**src/rtl/evolve_step_ctrl.sv**
```systemverilog
// evolve_step_ctrl: speed-button debounce and generation-step handshake control.
//   Debounces btn_inc/btn_dec/btn_step (2-flop sync + stability counter), turns
//   inc/dec press events into one-cycle inc_v/dec_v pulses, picks the generation
//   tick (envolve_v rising edge in run mode, step press in pause mode) and runs a
//   four-phase step_req/step_ack handshake, counting generations and dropped ticks.
// Optional feature macro: STEP_AUTOREPEAT_EN (auto-repeat of held inc/dec buttons).
// Ports:
//   clk, rst (async, active-low)
//   mode                        1 = run (envolve_v ticks), 0 = pause (step button)
//   btn_inc, btn_dec, btn_step  raw asynchronous buttons
//   envolve_v                   speed-controller tick level
//   step_ack                    grid engine acknowledge
//   inc_v, dec_v                one-cycle speed pulses
//   step_req, busy              handshake request / FSM not idle
//   gen_count[15:0]             completed generations (wraps)
//   overrun_cnt[7:0]            ticks dropped while busy (saturates)
module evolve_step_ctrl #(
  parameter logic [19:0] DEBOUNCE      = 20'd1_000_000,
  parameter logic [24:0] REPEAT_DELAY  = 25'd25_000_000,
  parameter logic [24:0] REPEAT_PERIOD = 25'd5_000_000
) (
  input  logic        clk,
  input  logic        rst,
  input  logic        mode,
  input  logic        btn_inc,
  input  logic        btn_dec,
  input  logic        btn_step,
  input  logic        envolve_v,
  input  logic        step_ack,
  output logic        inc_v,
  output logic        dec_v,
  output logic        step_req,
  output logic        busy,
  output logic [15:0] gen_count,
  output logic [7:0]  overrun_cnt
);

  localparam int unsigned BTN_N = 3;
  localparam int unsigned CNT_W = 20;
  localparam int unsigned GEN_W = 16;
  localparam int unsigned OVR_W = 8;

  typedef enum logic [1:0] {IDLE, REQ, DONE} state_t;

  // Button index: 0 = inc, 1 = dec, 2 = step
  logic [BTN_N-1:0]            btn_raw;
  logic [BTN_N-1:0]            sync1_q, sync2_q;
  logic [BTN_N-1:0]            stable_q, stable_d, stable_prev_q;
  logic [BTN_N-1:0][CNT_W-1:0] db_cnt_q, db_cnt_d;
  logic [BTN_N-1:0]            press;

  logic             envolve_q;
  logic             tick_q, tick_d;
  logic             inc_v_q, inc_v_d, dec_v_q, dec_v_d;
  logic             rpt_inc, rpt_dec, inc_ev, dec_ev;
  state_t           state_q, state_d;
  logic             step_req_q, step_req_d, busy_q, busy_d;
  logic [GEN_W-1:0] gen_count_q, gen_count_d;
  logic [OVR_W-1:0] overrun_cnt_q, overrun_cnt_d;

  assign btn_raw = {btn_step, btn_dec, btn_inc};

  // Stability counter: toggle the stable value after DEBOUNCE differing cycles
  always_comb begin
    stable_d = stable_q;
    db_cnt_d = db_cnt_q;
    for (int unsigned i = 0; i < BTN_N; i++) begin
      if (sync2_q[i] == stable_q[i]) begin
        db_cnt_d[i] = '0;
      end else if (db_cnt_q[i] == DEBOUNCE) begin
        stable_d[i] = ~stable_q[i];
        db_cnt_d[i] = '0;
      end else begin
        db_cnt_d[i] = db_cnt_q[i] + CNT_W'(1);
      end
    end
  end

  assign press = stable_q & ~stable_prev_q;

`ifdef STEP_AUTOREPEAT_EN
  localparam int unsigned RPT_W = 25;

  logic [RPT_W-1:0] rpt_cnt_q, rpt_cnt_d;
  logic             rpt_first_q, rpt_first_d;
  logic             rpt_fire;
  logic             rpt_run;

  // Repeat only while exactly one speed button is held
  assign rpt_run = stable_q[0] ^ stable_q[1];

  // Counts from the press event; first fire after REPEAT_DELAY, then every REPEAT_PERIOD
  always_comb begin
    rpt_cnt_d   = rpt_cnt_q;
    rpt_first_d = rpt_first_q;
    rpt_fire    = 1'b0;
    if (!rpt_run || press[0] || press[1]) begin
      rpt_cnt_d   = '0;
      rpt_first_d = 1'b1;
    end else if (rpt_cnt_q == (rpt_first_q ? REPEAT_DELAY : REPEAT_PERIOD) - RPT_W'(1)) begin
      rpt_fire    = 1'b1;
      rpt_cnt_d   = '0;
      rpt_first_d = 1'b0;
    end else begin
      rpt_cnt_d = rpt_cnt_q + RPT_W'(1);
    end
  end

  always_ff @(posedge clk or negedge rst) begin
    if (!rst) begin
      rpt_cnt_q   <= '0;
      rpt_first_q <= 1'b1;
    end else begin
      rpt_cnt_q   <= rpt_cnt_d;
      rpt_first_q <= rpt_first_d;
    end
  end

  assign rpt_inc = rpt_fire & stable_q[0];
  assign rpt_dec = rpt_fire & stable_q[1];
`else
  logic unused_repeat_cfg;
  assign unused_repeat_cfg = ^{REPEAT_DELAY, REPEAT_PERIOD};
  assign rpt_inc = 1'b0;
  assign rpt_dec = 1'b0;
`endif

  // Simultaneous inc and dec events cancel each other
  assign inc_ev  = press[0] | rpt_inc;
  assign dec_ev  = press[1] | rpt_dec;
  assign inc_v_d = inc_ev & ~dec_ev;
  assign dec_v_d = dec_ev & ~inc_ev;

  // Tick from the selected source, registered before the FSM sees it
  assign tick_d = mode ? (envolve_v & ~envolve_q) : press[2];

  // Handshake FSM plus generation / overrun counters
  always_comb begin
    state_d       = state_q;
    gen_count_d   = gen_count_q;
    overrun_cnt_d = overrun_cnt_q;
    unique case (state_q)
      IDLE: if (tick_q) state_d = REQ;
      REQ: begin
        if (step_ack) begin
          state_d     = DONE;
          gen_count_d = gen_count_q + GEN_W'(1);
        end
      end
      DONE:    if (!step_ack) state_d = IDLE;
      default: state_d = IDLE;
    endcase
    if (tick_q && (state_q != IDLE) && (overrun_cnt_q != '1)) begin
      overrun_cnt_d = overrun_cnt_q + OVR_W'(1);
    end
  end

  assign step_req_d = (state_d == REQ);
  assign busy_d     = (state_d != IDLE);

  always_ff @(posedge clk or negedge rst) begin
    if (!rst) begin
      sync1_q       <= '0;
      sync2_q       <= '0;
      stable_q      <= '0;
      stable_prev_q <= '0;
      db_cnt_q      <= '0;
      envolve_q     <= 1'b0;
      tick_q        <= 1'b0;
      inc_v_q       <= 1'b0;
      dec_v_q       <= 1'b0;
      state_q       <= IDLE;
      step_req_q    <= 1'b0;
      busy_q        <= 1'b0;
      gen_count_q   <= '0;
      overrun_cnt_q <= '0;
    end else begin
      sync1_q       <= btn_raw;
      sync2_q       <= sync1_q;
      stable_q      <= stable_d;
      stable_prev_q <= stable_q;
      db_cnt_q      <= db_cnt_d;
      envolve_q     <= envolve_v;
      tick_q        <= tick_d;
      inc_v_q       <= inc_v_d;
      dec_v_q       <= dec_v_d;
      state_q       <= state_d;
      step_req_q    <= step_req_d;
      busy_q        <= busy_d;
      gen_count_q   <= gen_count_d;
      overrun_cnt_q <= overrun_cnt_d;
    end
  end

  assign inc_v       = inc_v_q;
  assign dec_v       = dec_v_q;
  assign step_req    = step_req_q;
  assign busy        = busy_q;
  assign gen_count   = gen_count_q;
  assign overrun_cnt = overrun_cnt_q;

endmodule

```
**config.mk**
```make
export PLATFORM = asap7
export DESIGN_NAME = evolve_step_ctrl
export DESIGN_NICKNAME = d
export VERILOG_FILES = /design/src/rtl/evolve_step_ctrl.sv
export SDC_FILE = /design/constraint.sdc
export NUM_CORES = 1
export LEC_CHECK = 0
export BUFFER_PORTS_ARGS = -buffer_cell BUFx2_ASAP7_75t_R
export CORE_ASPECT_RATIO = 1.25
export CORE_MARGIN = 2
export CORE_UTILIZATION = 42
export CORNER = TC
export DETAILED_ROUTE_END_ITERATION = 6
export HOLD_SLACK_MARGIN = 10.0
export PLACE_DENSITY = 0.68
export SYNTH_ARGS = -nofsm -noshare
export SYNTH_HDL_FRONTEND = slang
export SYNTH_SLANG_ARGS = --single-unit
```
**constraint.sdc**
```tcl
# times in ps, capacitances in fF
create_clock -name clk -period 530 [get_ports clk]
set_input_delay 53 -clock clk [delete_from_list [all_inputs] [get_ports clk]]
set_output_delay 53 -clock clk [all_outputs]
set_load 3 [all_outputs]
```
==> run metrics <==
status=completed; unrepaired setup endpoints after global routing=no; WP buf/inv=0; Ports=36; CORE AREA=166.9 sq um; Pre-antenna DRT Iters=2; first-pass GRT wire length=2.034 mm; Post-layout nets=601; r2r startpoint=db_cnt_q[20]$_DFF_PN0_; CP top delay family=simple AND/OR/NAND/NOR gates; crit path kind=reg -> reg; drt drc=0; 1st-iter DRT viols=117; Synth Register Bits=103; leak pwr=52.60 nW; die height=18.70 microns; Crit. End Element=register; Hold WC Path Type=in -> async; number of cells after detailed placement=675; final hold vios=0; Worst EP required=581 ps; post-synth top area cell=DFFASRHQNx1; Syn Area/Cell=0.1629 sq um; row cnt=53; Yosys top cell area share=0.5375; final setup skew=5.079 ps; Antenna Violating Nets Remaining=0; reg2reg setup slack=203 ps; H-Tree Depth=3; DR vias/cell=6.588; Crit path arrival time=378 ps; Power Dens Cells=5164 nW/um^2; Final Util=0.5045; GP Congestion=0.5055; fmax=3.061 GHz; Root Buffer=BUFx4; Ant. Diodes=0; slowest cell delay on critical path=84 ps; CTS tree=done; R2R Path End=db_cnt_q[32]$_DFF_PN0_; proportion of layout cells with a drive suffix above 1=0.2525; relative slew slack=0.2716; Netlist cell types=31; max-slew violations=0; final setup TNS=0 ps; worst skew pair latency=69 ps; leading post-synthesis cells by cell area=DFFASRHQNx1 (54%), OAI21x1 (4.7%), XNOR2x2 (4.4%), AND3x1 (3.9%), OR3x1 (3.7%); crit-path cells=OR5x1 > OR4x2 > XOR2x2 > AND2x2; MaxCap Viol Count=0; vias=4638; Area Growth Syn to Fin=15.94%; slowest cell on the critical path=DFFASRHQNx1; Die Wd=15.76 microns; number of global-route vias before repair=4399; GRT overflow=0; Post-Route WL=1.211 mm; non-filler instance count after layout=704; Reg clk slew, reported paths=30 ps; Die ar.=294.8 sq um; synthesized area=72.64 sq um; Worst R2R Path Depth=4; register area share after synthesis=0.5375; setup bufs post-CTS=0; worst slew pin tran=233.1 ps; # fillers=843; largest net degree at the start of global routing=74; Startpoint Class=register; Reg area=39.05 sq um; Max Root-Sink Buffers=2; area of the multi-input gates=30.09 sq um; All-Layer GR Usage=0.05147; fin crit share=0.6164; Starting Density=0.4352; crit path time final=326.7 ps; maximum vdd drop=1.955 mV; synthesized instance count=446; Num CTS Buffers=9; endpoints failing setup=0; wire per inst=1.720 microns; crit-path max FO=14; synth warn=1; CTS Sinks=103; detailed placement HPWL=884.6 microns; PortBufs=35
## per-layer routing
metal | track usage | vias to the layer above | routed length [microns]
M7 | 0 | - | 0
M6 | 0 | 0 | 0
M5 | 0.01520 | 0 | 31
M4 | 0.01570 | 34 | 84
M3 | 0.1112 | 213 | 650
M2 | 0.1076 | 2652 | 445
M1 | - | 1739 | -
## power breakdown
part           switching, W  leakage (nW)  internal, W
registers         0.0000248          15.7     0.000176
logic             0.0000562          34.7    0.0000483
clock network     0.0000796          2.21    0.0000504
total              0.000161          52.6     0.000274
## cells by family (layout without fill, tap and decap cells)
group	Yosys count	after routing	share of synthesized area
compound gates	58	58	0.09615
xor+xnor	32	32	0.07065
buf+inv	63	113	0.04757
flops	103	103	0.5375
other cells	1	103	0.0006022
simple gates	189	189	0.2475
## final cells by class
class                   count  share of cell area
repair buffers             49             0.04276
inverters                  48             0.02493
multi-input cells         279              0.3573
well taps                 106             0.03670
clock buffers              11             0.01541
tie cells                 103             0.05350
clock inverters             5            0.005713
flip-flops and latches    103              0.4636
## per-stage QoR
stage,setup slack (ps),area (sq um),total power [W],hold slack [ps]
6_report,203.3,84.21,0.0004349,15.53
5_1_grt,195.8,84.21,0.0004510,15.13
4_1_cts,205.2,84.00,0.0004387,11.97
3_5_place_dp,211.8,81.49,0.0003099,47.19
3_3_place_gp,216.9,81.49,0.0003078,47.87
2_1_floorplan,240.0,77.10,0.0002794,31.84
## worst max path at each step
stage                                       from                     end  slack (ps)  cells after the start
after CTS                 db_cnt_q[20]$_DFF_PN0_  db_cnt_q[32]$_DFF_PN0_         205                      4
after global placement    db_cnt_q[20]$_DFF_PN0_  db_cnt_q[32]$_DFF_PN0_         217                      4
after detailed placement  db_cnt_q[20]$_DFF_PN0_  db_cnt_q[32]$_DFF_PN0_         212                      4
final                     db_cnt_q[20]$_DFF_PN0_  db_cnt_q[32]$_DFF_PN0_         203                      4
after global routing      db_cnt_q[40]$_DFF_PN0_  db_cnt_q[52]$_DFF_PN0_         196                      4
after floorplan            db_cnt_q[0]$_DFF_PN0_  db_cnt_q[19]$_DFF_PN0_         240                      6
## repair_timing
| item | in CTS | in global routing |
|---|---|---|
| gates resized for setup | 0 | 0 |
| endpoints found under the hold margin | 6 | 3 |
| hold buffers | 10 | 3 |
| endpoints found under the setup margin | 0 | 0 |
## flip-flops by register name, indices dropped and copies added (netlist names)
signal	cells
stable_q	3
dec_v	1
state_q	2
inc_v	1
sync2_q	3
overrun_cnt	8
tick_q	1
stable_prev_q	3
envolve_q	1
gen_count	16
busy	1
db_cnt_q	60
sync1_q	3
## worst register-to-register path, delay by kind of cell (launching register included)
family           cells  stage delay, ps
XOR/XNOR             1              46
flip-flops           1              84
AND/OR/NAND/NOR      3             180
## synth_stat cells
cell,number
DFFASRHQNx1,103
INVx1,48
AND3x1,32
OR3x1,31
OAI21x1,29
NAND2x1,27
OR4x1,20
XNOR2x2,20
OR2x2,15
OR5x1,15
AND4x1,14
AND2x2,13
OA211x2,13
XOR2x2,12
BUFx2,9
NOR2x1,9
AOI21x1,7
AND3x2,3
BUFx3,3
BUFx6f,3
NOR3x1,3
OA21x2,3
OR4x2,3
AND5x1,2
AO21x1,2
OA31x2,2
AO31x2,1
AO32x1,1
NAND3x1,1
OR2x4,1
TIEHIx1,1
## layout by cell type, fill, tap and decap left out, types with 2 or more instances in the layout
cell	synthesis	final
INVx1	48	48
AO21x1	2	2
OA211x2	13	13
OAI21x1	29	29
OA31x2	2	2
OR4x2	3	3
OR2x2	15	15
AND3x1	32	32
BUFx4	0	9
OR4x1	20	20
NOR2x1	9	9
AND4x1	14	14
NOR3x1	3	3
AND5x1	2	2
OR5x1	15	15
DFFASRHQNx1	103	103
BUFx3	3	2
TIEHIx1	1	103
NAND2x1	27	27
OR3x1	31	31
OA21x2	3	3
XNOR2x2	20	20
AND3x2	3	3
AOI21x1	7	7
XOR2x2	12	12
INVx5	0	2
AND2x2	13	13
BUFx2	9	47
No activity file was read; power rests on OpenSTA's default activity.
